`config.mk`:
```
export PLATFORM = asap7
export DESIGN_NAME = demux_param_n_to_w_flat
export DESIGN_NICKNAME = d
export VERILOG_FILES = /design/src/rtl/demux_param_n_to_w_if.sv /design/src/rtl/demux_param_n_to_w.sv /design/src/flat_wrapper.sv
export SDC_FILE = /design/constraint.sdc
export NUM_CORES = 1
export LEC_CHECK = 0
export ABC_CLOCK_PERIOD_IN_PS = 730
export BUFFER_PORTS_ARGS = -buffer_cell BUFx2_ASAP7_75t_R
export CAP_MARGIN = 20
export CORE_MARGIN = 2
export CORE_UTILIZATION = 54
export CORNER = WC
export DETAILED_ROUTE_END_ITERATION = 7
export PLACE_DENSITY = 0.78
export SYNTH_ARGS = -nofsm -noshare
export SYNTH_HDL_FRONTEND = slang
export SYNTH_SLANG_ARGS = --single-unit
```
`constraint.sdc`:
```
# times in ps, capacitances in fF
create_clock -name clk_4f -period 730 [get_ports clk_4f]
set_clock_uncertainty 10 [all_clocks]
set_input_delay 73 -clock clk_4f [delete_from_list [all_inputs] [get_ports clk_4f]]
set_output_delay 73 -clock clk_4f [all_outputs]
set_load 1 [all_outputs]
```
`src/rtl/demux_param_n_to_w_if.sv`:
```
// Bus bundle for demux_param_n_to_w: input symbol stream plus word-level outputs.
// master drives the symbol side; slave is the demux itself.
interface demux_param_n_to_w_if #(
    parameter int IN_W  = 8,
    parameter int RATIO = 4
);
    localparam int OUT_W = IN_W * RATIO;
    localparam int LW    = $clog2(RATIO);

    logic             valid_in;
    logic [IN_W-1:0]  data_in;
    logic             align;
    logic [OUT_W-1:0] data_out;
    logic             valid_out;
    logic [LW-1:0]    lane_idx;
    logic             parity_out;

    modport master (
        output valid_in, data_in, align,
        input  data_out, valid_out, lane_idx, parity_out
    );

    modport slave (
        input  valid_in, data_in, align,
        output data_out, valid_out, lane_idx, parity_out
    );
endinterface

```
`src/rtl/demux_param_n_to_w.sv`:
```
// Narrow-to-wide lane demux: packs RATIO qualified IN_W-bit beats into one OUT_W-bit word.
// Optional feature macro DEMUX_PARITY_EN registers even parity of each completed word.
module demux_param_n_to_w #(
    parameter int IN_W      = 8,
    parameter int RATIO     = 4,
    parameter int MSB_FIRST = 1
) (
    input  logic                 clk_4f,
    input  logic                 reset,
    demux_param_n_to_w_if.slave  bus
);
    localparam int OUT_W = IN_W * RATIO;
    localparam int ACC_W = OUT_W - IN_W;
    localparam int LW    = $clog2(RATIO);

    logic [ACC_W-1:0] acc_q, acc_d;
    logic [LW-1:0]    lane_q, lane_d;
    logic [OUT_W-1:0] data_out_q, data_out_d;
    logic             valid_out_q, valid_out_d;
    logic [OUT_W-1:0] word;
`ifdef DEMUX_PARITY_EN
    logic             parity_q, parity_d;
`endif

    // Accumulator holds lanes 0..RATIO-2 in arrival order; the final lane comes straight from data_in.
    always_comb begin
        word = '0;
        for (int unsigned i = 0; i < RATIO - 1; i++) begin
            if (MSB_FIRST != 0) word[(RATIO-1-i)*IN_W +: IN_W] = acc_q[i*IN_W +: IN_W];
            else                word[i*IN_W +: IN_W]           = acc_q[i*IN_W +: IN_W];
        end
        if (MSB_FIRST != 0) word[IN_W-1:0]        = bus.data_in;
        else                word[OUT_W-1 -: IN_W] = bus.data_in;
    end

    always_comb begin
        acc_d       = acc_q;
        lane_d      = lane_q;
        data_out_d  = data_out_q;
        valid_out_d = 1'b0;
`ifdef DEMUX_PARITY_EN
        parity_d    = parity_q;
`endif
        // align overrides everything, including a completion that would land this cycle
        if (bus.align) begin
            acc_d  = '0;
            lane_d = '0;
            if (bus.valid_in) begin
                acc_d[IN_W-1:0] = bus.data_in;
                lane_d          = LW'(1);
            end
        end else if (bus.valid_in) begin
            if (lane_q == LW'(RATIO - 1)) begin
                data_out_d  = word;
                valid_out_d = 1'b1;
                lane_d      = '0;
                acc_d       = '0;
`ifdef DEMUX_PARITY_EN
                parity_d    = ^word;
`endif
            end else begin
                for (int unsigned i = 0; i < RATIO - 1; i++) begin
                    if (lane_q == LW'(i)) acc_d[i*IN_W +: IN_W] = bus.data_in;
                end
                lane_d = lane_q + 1'b1;
            end
        end
    end

    always_ff @(posedge clk_4f) begin
        if (reset) begin
            acc_q       <= '0;
            lane_q      <= '0;
            data_out_q  <= '0;
            valid_out_q <= 1'b0;
`ifdef DEMUX_PARITY_EN
            parity_q    <= 1'b0;
`endif
        end else begin
            acc_q       <= acc_d;
            lane_q      <= lane_d;
            data_out_q  <= data_out_d;
            valid_out_q <= valid_out_d;
`ifdef DEMUX_PARITY_EN
            parity_q    <= parity_d;
`endif
        end
    end

    assign bus.data_out  = data_out_q;
    assign bus.valid_out = valid_out_q;
    assign bus.lane_idx  = lane_q;
`ifdef DEMUX_PARITY_EN
    assign bus.parity_out = parity_q;
`else
    assign bus.parity_out = 1'b0;
`endif
endmodule
```
`src/flat_wrapper.sv`:
```
// flat-port wrapper written by rule: the top's interface ports become plain ports
module demux_param_n_to_w_flat 
#(
    parameter int IN_W      = 8,
    parameter int RATIO     = 4,
    parameter int MSB_FIRST = 1
)
  (clk_4f, reset, bus_valid_in, bus_data_in, bus_align, bus_data_out, bus_valid_out, bus_lane_idx, bus_parity_out);
  demux_param_n_to_w_if #(.IN_W(IN_W), .RATIO(RATIO)) bus_i ();
  input  logic clk_4f;
  input  logic reset;
  input wire logic [$bits(bus_i.valid_in)-1:0] bus_valid_in;
  input wire logic [$bits(bus_i.data_in)-1:0] bus_data_in;
  input wire logic [$bits(bus_i.align)-1:0] bus_align;
  output wire logic [$bits(bus_i.data_out)-1:0] bus_data_out;
  output wire logic [$bits(bus_i.valid_out)-1:0] bus_valid_out;
  output wire logic [$bits(bus_i.lane_idx)-1:0] bus_lane_idx;
  output wire logic [$bits(bus_i.parity_out)-1:0] bus_parity_out;
  assign bus_i.valid_in = bus_valid_in;
  assign bus_i.data_in = bus_data_in;
  assign bus_i.align = bus_align;
  assign bus_data_out = bus_i.data_out;
  assign bus_valid_out = bus_i.valid_out;
  assign bus_lane_idx = bus_i.lane_idx;
  assign bus_parity_out = bus_i.parity_out;
  demux_param_n_to_w #(.IN_W(IN_W), .RATIO(RATIO), .MSB_FIRST(MSB_FIRST)) u_core (.clk_4f(clk_4f), .reset(reset), .bus(bus_i));
endmodule
```
==> summary.txt, run 1 <==
Place
  – Buffers on Ports: 46
  – Placed Cells: 370
  – HPWL Detailed: 490 um
  – Routability Congestion: 0.524

Layout
  – Total Nets Final: 338
  – Multi-input logic area: approximately 15 um^2
  – Post-Layout Cell Count: 392
  – Antenna Cells: 0
  – Layout area overhead: 5.62%
  – Fillers: 385
  – Storage cell area: ~17 um^2
  – Share of layout cells above drive strength 1: a little under a third

Timing
  – Total negative setup slack: 0 ps
  – Slew Viols, Final: 0
  – Final Hold Slack: between 15 and 20 ps
  – Final Cycle Share: 70.7%
  – RSZ-0062 raised after global routing: no
  – FMAX: 1.94 GHz
  – Worst-margin pin slew: 256 ps
  – Period minus WS final: 516 ps
  – Slew HR: 19.9%
  – Final-report setup violation count: 0
  – Final count of hold timing violations: 0

Clock tree
  – CTS tree: done
  – Clock sink count: just under 60
  – Cts repair resizes: 0
  – Clk slew on worst S/H paths: 42 ps
  – H-tree depth reported by CTS: 3
  – Num CTS Buffers: 9
  – Clock Path Buffers: 2
  – CTS Root Cell: BUFx2
  – Worst skew pair latency: about 91 ps

Route
  – DR DRC count: 0
  – Final WL: 687 um
  – Routed len/inst: 1.75 um
  – 1st-pass router iterations: 3
  – DR iter-0 viols: around 100
  – Vias: 2519
  – Antenna-violating nets left: 0
  – Vias/cell: 6.43

Critical path
  – Reg-to-reg startpoint: u_core.bus.lane_idx[0]
  – Critical Setup Path Class: reg2reg
  – Slowest cell on crit path: DFFHQNx1
  – Max FO, Critical Path: 33
  – CP arrival: around 580 ps
  – Startpoint Class: flop
  – CP cell instances: NOR2x2 > OAI21x1 > AO32x1
  – Setup crit end: u_core.acc_q[1]
  – Worst EP required: a little under 800 ps
  – Worst r2r path cells: 3
  – CP max stage delay: 191 ps
  – Nature of the critical path endpoint: flop
  – R2r setup slk: 214 ps
  – Critical R2R Capture: u_core.acc_q[1]
  – Crit path from: u_core.bus.lane_idx[0]

Floorplan
  – Die Span Y: 12.7 um
  – Row Count: 31
  – Core area: around 72 um^2
  – I/O pin count: 48
  – Die width: 12.7 um
  – Die area: approximately 160 um^2
  – Starting density of the core: approximately 57%

Global routing
  – Vias in the first global route: 2352
  – Global-route wire length before repair: 1120 um
  – Gr ovfl total: 0
  – Largest net degree at the start of global routing: 41
  – GRT Total Usage: ~5.2%

Synth
  – Synth warn: 1
  – Post-synth ARST share: 0%
  – Primary FF master, synth: DFFHQNx1
  – Simple-Gate Fraction of Synth Area: 14.1%
  – Synth Instances: around 310
  – Synth unique cells: 24
  – Syn nets: 321
  – Register area share after synthesis: between 40% and 50%
  – Complex-gate fraction of the synthesized area: 23.7%
  – Synth Area per Inst: between 0.1 and 0.15 um^2
  – Largest family of logic cells by synthesized area: compound AO/OA/AOI/OAI gates
  – Adder-cell area share of the yosys netlist: 0%
  – XOR/XNOR Fraction of Synth Area: 0%
  – Synth Register Bits: 59
  – Mapped Area: ~41 um^2

Min path
  – Type of the tightest min-delay check: in2reg

Power
  – Worst vdd ir: 977 uV
  – PwrDens: 3230 nW/um^2
  – Power, Total: between 0.1 and 0.15 mW
  – Leakage: 532 nW

Job
  – Max cap viols: 0

Run status
  – Status: finished clean
==> state kept, by name, summed over array words and instances, names as in the netlist <==
| register | flops |
|---|---|
| u_core.bus.data_out | 32 |
| u_core.bus.valid_out | 1 |
| u_core.acc_q | 24 |
| u_core.bus.lane_idx | 2 |
==> per-stage QoR <==
stage | area, um^2 | worst slack (ps) | utilization, %
after global placement | 41.2 | 222 | 57.0
after floorplan | 41.0 | 399 | -
final | 43.3 | 214 | 59.8
after detailed placement | 41.2 | 214 | 57.0
after global routing | 43.3 | 201 | 59.8
after CTS | 42.9 | 228 | 59.3
==> synthesized netlist by cell type, types with 8 or more instances <==
| cell | count | area share, % |
|---|---|---|
| AND4x1 | 32 | 8.0 |
| AO32x1 | 8 | 2.3 |
| AOI211x1 | 32 | 14 |
| BUFx2 | 27 | 4.8 |
| BUFx3 | 9 | 1.9 |
| BUFx6f | 10 | 3.6 |
| DFFHQNx1 | 59 | 42 |
| INVx1 | 68 | 7.3 |
| OA211x2 | 16 | 4.6 |
| OA21x2 | 8 | 2.0 |
| OR3x1 | 18 | 3.8 |
==> area by class of cell <==
class / count / area share, %
inverters: 70 / 7.18
well taps: 62 / 4.18
tie cells: 1 / 0.101
clock buffers: 15 / 3.54
multi-input cells: 129 / 35.8
flip-flops and latches: 59 / 39.8
repair buffers: 56 / 9.43
==> routing by layer <==
layer | share of wire (%) | track usage [%] | routed length, um
M3 | 43 | 8.99 | 296
M5 | 6.0 | 2.69 | 41
M4 | 9.3 | 2.72 | 64
M6 | 0 | 0 | 0
M7 | 0 | 0 | 0
M2 | 41 | 11.6 | 285
==> worst max-delay path, delay by kind of cell (launching register included) <==
kind             cells  cell delay, ps
AND/OR/NAND/NOR      1             142
flip-flops           1             191
AO/OA/AOI/OAI        2             139
==> cells in the final DEF, fill, tap and decap left out <==
cell type,synthesis,routed
AND2x2,3,3
AND3x1,3,3
AND4x1,32,32
AO21x1,3,3
AO32x1,8,8
AOI211x1,32,32
AOI21x1,1,1
BUFx10,0,3
BUFx2,27,67
BUFx4f,1,1
DFFHQNx1,59,59
INVx1,68,68
INVx2,1,1
INVx3,1,1
NOR2x1,2,2
NOR2x2,1,1
OA211x2,16,16
OA21x2,8,8
OAI21x1,1,1
OR3x1,18,18
OR4x1,1,1
TIELOx1,1,1
==> power breakdown <==
part           total (mW)  switching (mW)  leakage [nW]  internal (mW)
sequential         0.0777         0.00127           150         0.0762
combinational      0.0100         0.00593           356        0.00375
clock              0.0521          0.0251          25.0         0.0270
==> what timing repair did <==
action | in CTS | in global routing
hold endpoints to repair | 2 | 5
setup buffers | 0 | 0
hold buffers | 2 | 5
==> logic make-up after synthesis <==
| kind of cell | after synthesis |
|---|---|
| AO/OA/AOI/OAI | 69 |
| buffers and inverters | 120 |
| flip-flops | 59 |
| other | 1 |
| AND/OR/NAND/NOR | 60 |
==> how the worst min path moves through the flow <==
stage | start | end | slack [ps] | cells after the start
2_1_floorplan | u_core.bus.data_out[1] | u_core.bus.data_out[1] | 73 | 1
3_3_place_gp | u_core.bus.data_out[16] | u_core.bus.data_out[16] | 76 | 1
3_5_place_dp | u_core.bus.data_out[21] | u_core.bus.data_out[21] | 75 | 1
4_1_cts | bus_data_in[1] | u_core.acc_q[1] | 0.08 | 2
5_1_grt | bus_align | u_core.bus.lane_idx[0] | 11 | 3
6_report | bus_align | u_core.bus.lane_idx[0] | 19 | 3
No activity file was read; power rests on OpenSTA's default activity.
==> inputs of run 2 (changes only) <==
- ABC_AREA: default -> 1
- ABC_CLOCK_PERIOD_IN_PS: 730 -> 470
- CORE_UTILIZATION: 54 -> 51
- PLACE_DENSITY: 0.78 -> 0.77
- clock period: 730 -> 470 ps (I/O delays scaled with it)
==> run 2 against run 1 <==
  * Critical path depth up 1
  * Design area up 2.8%
  * Global-route usage about the same
  * Fmax up 30%
  * Clock-buffer cell count down 2
  * Sequential power up 58%
  * Non-clock buffer count up 7
  * Die area down 0.31%
  * First-iteration DRC count down 59%
  * Critical path type unchanged
==> summary.txt, run 2 <==
Timing
  – Slew HR: 28.5%
  – Period minus WS final: 397 ps
  – Final worst slack: between 70 and 80 ps
  – RSZ-0062 raised after global routing: no
  – Slew Viols, Final: 0
  – Final Cycle Share: between 80% and 90%
  – Final-report setup violation count: 0
  – Worst-margin pin slew: around 230 ps
  – FMAX: 2.52 GHz
  – Final count of hold timing violations: 0
  – Total negative setup slack: 0 ps

Synth
  – Synth unique cells: 20
  – Cell with the most instances after synthesis: INVx1
  – Area leader, netlist: DFFHQNx1
  – Post-synth ARST share: 0%
  – Top cells by count, synth: INVx1 (71), AOI21x1 (60), DFFHQNx1 (59), OA21x2 (32), AO21x1 (25)
  – Primary FF master, synth: DFFHQNx1
  – Largest family of logic cells by synthesized area: compound AO/OA/AOI/OAI gates
  – Synth Instances: between 300 and 400
  – Syn nets: 315
  – Top cell type's share of synthesized area: 44.7%
  – Synth warn: 1
  – Adder-cell area share of the yosys netlist: 0%
  – Mapped Area: about 39 um^2
  – Register area share after synthesis: between 40% and 50%
  – Top cells by area, synth: DFFHQNx1 (45%), AOI21x1 (18%), OA21x2 (8.5%), INVx1 (8.1%), AO21x1 (5.7%)
  – Simple-Gate Fraction of Synth Area: under 10%
  – XOR/XNOR Fraction of Synth Area: 0%
  – Complex-gate fraction of the synthesized area: 35.2%
  – Synth Register Bits: 59
  – Synth Area per Inst: 0.127 um^2

Critical path
  – Max FO, Critical Path: 12
  – Worst r2r path cells: 4
  – R2r setup slk: 73 ps
  – Startpoint Class: flop
  – CP cell instances: INVx1 > NAND2x1 > INVx1 > AOI21x1
  – Slowest cell on crit path: DFFHQNx1
  – Worst EP required: 525 ps
  – CP max stage delay: 104 ps
  – Nature of the critical path endpoint: flop
  – Worst path bufs/invs: 2
  – Critical R2R Capture: u_core.acc_q[9]
  – Critical Path Most Common Cell: INVx1
  – Critical Setup Path Class: reg2reg
  – Reg-to-reg startpoint: u_core.bus.lane_idx[0]
  – CP arrival: ~450 ps
  – Crit-path leading delay family: buffers and inverters

Floorplan
  – Starting density of the core: 53.6%
  – Die area: between 150 and 200 um^2
  – Row Count: 31
  – Die Span Y: 12.7 um
  – Die width: 12.7 um
  – Core area: between 70 and 80 um^2
  – I/O pin count: 48

Global routing
  – Largest net degree at the start of global routing: 37
  – GRT Total Usage: 5.20%
  – Global-route wire length before repair: 1120 um
  – Vias in the first global route: 2326
  – Gr ovfl total: 0

Clock tree
  – Num CTS Buffers: 9
  – CTS tree: done
  – Clock sink count: 59
  – Worst skew pair latency: about 90 ps
  – Clk slew on worst S/H paths: 43 ps
  – H-tree depth reported by CTS: 3
  – Clock Path Buffers: 2
  – CTS Root Cell: BUFx2

Route
  – 1st-pass router iterations: 4
  – Final WL: 661 um
  – Antenna-violating nets left: 0
  – Vias: between 2000 and 2500
  – Routed len/inst: roughly 1.6 um
  – DR DRC count: 0
  – DR iter-0 viols: roughly 40
  – Vias/cell: slightly below 6

Layout
  – Layout area overhead: 15.5%
  – Max FFs per register: 32
  – Storage cell area: 17.2 um^2
  – Commonest cells after routing, fill and taps aside: INVx1 (71), BUFx2 (69), AOI21x1 (60), DFFHQNx1 (59), OA21x2 (32)
  – Multi-input logic area: 16.0 um^2
  – Final Instance Area: around 44 um^2
  – Most common cell after layout, fill and taps aside: INVx1
  – Total Nets Final: 373
  – Fillers: 382
  – Share of layout cells above drive strength 1: 31.6%
  – Finished Core Util: roughly three fifths
  – Antenna Cells: 0

Place
  – Placement Cell Area: around 42 um^2
  – Routability Congestion: 0.525
  – HPWL Detailed: 510 um
  – Buffers on Ports: 46
  – Post-Place Setup Slack: slightly above 80 ps

Power
  – Leakage: 595 nW
  – Worst vdd ir: ~1400 uV
  – PwrDens: 4960 nW/um^2

Run status
  – Status: finished clean

Min path
  – WHS Endpoint: u_core.bus.data_out[7]
  – Hold Startpoint: bus_data_in[7]
  – Type of the tightest min-delay check: in2reg
  – Hold Path Stages: 3

Job
  – Max cap viols: 0
[run 2: changes by cell type in the layout (fill, tap and decap cells not counted), moves of 16 or more]
cell and delta:
AND4x1 -32, OA211x2 -16, AOI211x1 -31, OA21x2 +24
AO21x1 +22, AOI21x1 +59, OR3x1 -18
[run 2: kinds of logic after synthesis]
logic type / Yosys count
AND/OR/NAND/NOR: 27
buffers and inverters: 90
flip-flops: 59
AO/OA/AOI/OAI: 126
other: 1
[run 2: area by class of cell]
cell class / count / area share, %
tap: 62 / 4.06
inverter: 74 / 7.37
tie: 1 / 0.0983
sequential: 59 / 38.7
clock buffer: 13 / 2.82
clock inverter: 1 / 0.164
timing repair buffer: 63 / 10.8
multi-input combinational: 153 / 36.0
[run 2: power breakdown]
part           internal [mW]  switching, mW  leakage [nW]
combinational        0.00917         0.0163           422
sequential             0.121        0.00173           152
clock                 0.0342         0.0383          20.9
[run 2: worst max path at each step]
stage	startpoint	end	slack [ps]	depth (start not counted)
2_1_floorplan	u_core.bus.lane_idx[1]	u_core.bus.data_out[24]	131	7
3_5_place_dp	u_core.bus.lane_idx[0]	u_core.acc_q[5]	82	5
6_report	u_core.bus.lane_idx[0]	u_core.acc_q[9]	73	4
4_1_cts	u_core.bus.lane_idx[0]	u_core.acc_q[5]	77	5
3_3_place_gp	u_core.bus.lane_idx[0]	u_core.acc_q[10]	94	4
5_1_grt	u_core.bus.lane_idx[0]	u_core.acc_q[10]	59	4
[run 2: metrics by stage]
stage	hold WS [ps]	power (mW)	cells
global route	0.274	0.228	426
finish	7.38	0.221	426
global placement	81.9	0.152	400
floorplan	54.1	0.148	303
CTS	2.83	0.222	424
detailed placement	82.6	0.152	400
[run 2: worst reg2reg max path: stages (launching register included)]
cell and delay (ps):
DFFHQNx1 104, INVx1 66, NAND2x1 79, INVx1 82, AOI21x1 33
[run 2: layer usage]
layer | up-vias | wire length, um | track usage [%]
M6 | 0 | 0 | 0
M1 | 1062 | - | -
M5 | 0 | 23 | 2.23
M3 | 103 | 288 | 9.17
M7 | - | 0 | 0
M4 | 38 | 51 | 2.00
M2 | 1264 | 297 | 12.1
[run 2: repair_timing]
action / in CTS / in global routing
resized for setup: 0 / 0
endpoints found under the hold margin: 15 / 2
hold buffers: 10 / 2
endpoints found under the setup margin: 0 / 0
setup buffers: 0 / 0
==> inputs of run 3 (changes only) <==
- ABC_CLOCK_PERIOD_IN_PS: 470 -> 334
- clock period: 470 -> 334 ps (I/O delays scaled with it)
==> run 3 against run 2 <==
  * Critical path depth up 2
  * Die area unchanged
  * Clock power up 56%
  * Hold slack worse by 1.7 ps
  * Highest routed layer unchanged
  * Sequential power up 40%
==> summary.txt, run 3 (synthesis gave the netlist of run 2 again) <==
Run status
  – Status: finished clean

Power
  – P_int: 0.240 mW
  – Worst vdd ir: 1780 uV
  – Combinational share of power: 12.7%
  – Flop pwr share: between 50% and 60%
  – PwrDens: approximately 7000 nW/um^2
  – Sw power: roughly 0.085 mW
  – Sw Share: 26.1%
  – Power share of the clock group: 34.6%
  – Leakage: 634 nW

Layout
  – Layout area overhead: 21.3%
  – Max FFs per register: 32
  – Antenna Cells: 0
  – Share of layout cells above drive strength 1: 36.5%
  – Total Nets Final: 396
  – Fillers: 376
  – Most common cell after layout, fill and taps aside: BUFx2
  – Commonest cells after routing, fill and taps aside: BUFx2 (87), INVx1 (70), AOI21x1 (60), DFFHQNx1 (59), OA21x2 (32)
  – Post-Layout Cell Count: 451

Critical path
  – Slowest cell on crit path: DFFHQNx1
  – Startpoint Class: flop
  – Critical Setup Path Class: reg2reg
  – Worst path bufs/invs: 2
  – Crit-path leading delay family: flip-flops
  – CP max stage delay: between 90 and 100 ps
  – Worst EP required: between 300 and 400 ps
  – Nature of the critical path endpoint: flop
  – CP cell instances: BUFx2 > NOR2x2 > NAND2x2 > BUFx6f > AOI21x1 > OA21x2
  – CP arrival: slightly below 400 ps
  – Max FO, Critical Path: 18

Clock tree
  – Clk slew on worst S/H paths: ~44 ps
  – Num CTS Buffers: 9
  – CTS tree: done
  – CTS Root Cell: BUFx2
  – H-tree depth reported by CTS: 3
  – Clock Path Buffers: 2
  – Worst skew pair latency: 92 ps
  – Clock sink count: between 50 and 60

Place
  – Routability Congestion: around 0.53
  – Post-Place Setup Slack: 17.6 ps
  – Placed Cells: 411
  – Buffers on Ports: 46
  – HPWL Detailed: 508 um

Floorplan
  – I/O pin count: between 40 and 50
  – Core area: around 72 um^2
  – Die Span Y: 12.7 um
  – Row Count: 31
  – Starting density of the core: a little over half
  – Die width: 12.7 um
  – Die area: between 150 and 200 um^2

Route
  – DR DRC count: 0
  – Antenna-violating nets left: 0
  – Routed len/inst: 1.44 um
  – Vias: ~2500
  – DR iter-0 viols: 63
  – Vias/cell: 5.59
  – Final WL: 648 um
  – 1st-pass router iterations: 3

Timing
  – Total negative setup slack: 0 ps
  – Period minus WS final: 327 ps
  – Final count of hold timing violations: 0
  – RSZ-0062 raised after global routing: yes
  – Final worst slack: 6.94 ps
  – Slew HR: 49.6%
  – Final-report setup violation count: 0
  – FMAX: 3.06 GHz
  – Slew Viols, Final: 0
  – Final Hold Slack: 5.69 ps
  – Worst-margin pin slew: 161 ps
  – Final Cycle Share: between 90% and 100%

Min path
  – Type of the tightest min-delay check: in2reg

Global routing
  – Largest net degree at the start of global routing: 30
  – Gr ovfl total: 0
  – Vias in the first global route: 2410
  – Global-route wire length before repair: between 1000 and 1500 um
  – GRT Total Usage: under 10%

Job
  – Max cap viols: 0
-- run 3: area by class of cell --
cell class | count | area [um^2] | share of cell area, %
repair buffers | 86 | 6.75 | 14.4
well taps | 62 | 1.81 | 3.87
clock inverters | 2 | 0.175 | 0.374
flip-flops and latches | 59 | 17.2 | 36.8
tie cells | 1 | 0.0437 | 0.0936
clock buffers | 14 | 1.37 | 2.93
multi-input cells | 153 | 16.1 | 34.4
inverters | 74 | 3.30 | 7.05
-- run 3: power by group through the flow --
stage / sequential [mW] / clock [mW] / combinational [mW]
after detailed placement: 0.179 / 0 / 0.0369
after floorplan: 0.179 / 0 / 0.0298
final: 0.172 / 0.113 / 0.0415
after CTS: 0.172 / 0.114 / 0.0406
after global placement: 0.179 / 0 / 0.0366
after global routing: 0.172 / 0.120 / 0.0440
-- run 3: repair_timing --
action,4_1_cts,5_1_grt
endpoints found under the hold margin,26,1
gates cloned,0,0
setup endpoints to repair,2,33
gates resized for setup,0,8
hold buffers,19,1
setup buffers,3,2
-- run 3: final timing paths --
path	startpoint	to	slack, ps	cells after the start
worst min-delay path	bus_valid_in	u_core.bus.lane_idx[0]	6	4
worst max-delay path	u_core.bus.lane_idx[1]	u_core.bus.data_out[22]	7	6
worst min register to register	u_core.acc_q[9]	u_core.bus.data_out[17]	84	2
worst max register to register	u_core.bus.lane_idx[1]	u_core.bus.data_out[22]	7	6
-- run 3: tightest hold or removal path: cells and delay by family --
kind / cells / cell delay (ps)
and+or+nand+nor: 2 / 42
buffers and inverters: 2 / 56
-- run 3: per-layer routing --
metal	GRT usage (%)	share of wire, %	vias to the layer above	wire [um]
M5	2.25	3.7	0	24
M1	-	-	1110	-
M3	8.95	44	99	284
M7	0	0	-	0
M6	0	0	0	0
M2	12.0	45	1282	293
M4	2.10	6.9	31	45
-- run 3: metrics by stage --
stage	util, %	total power, mW	area [um^2]
6_report	65.0	0.326	46.7
3_5_place_dp	60.1	0.216	43.2
3_3_place_gp	60.1	0.216	43.2
2_1_floorplan	-	0.209	38.5
5_1_grt	65.0	0.336	46.7
4_1_cts	64.4	0.327	46.3
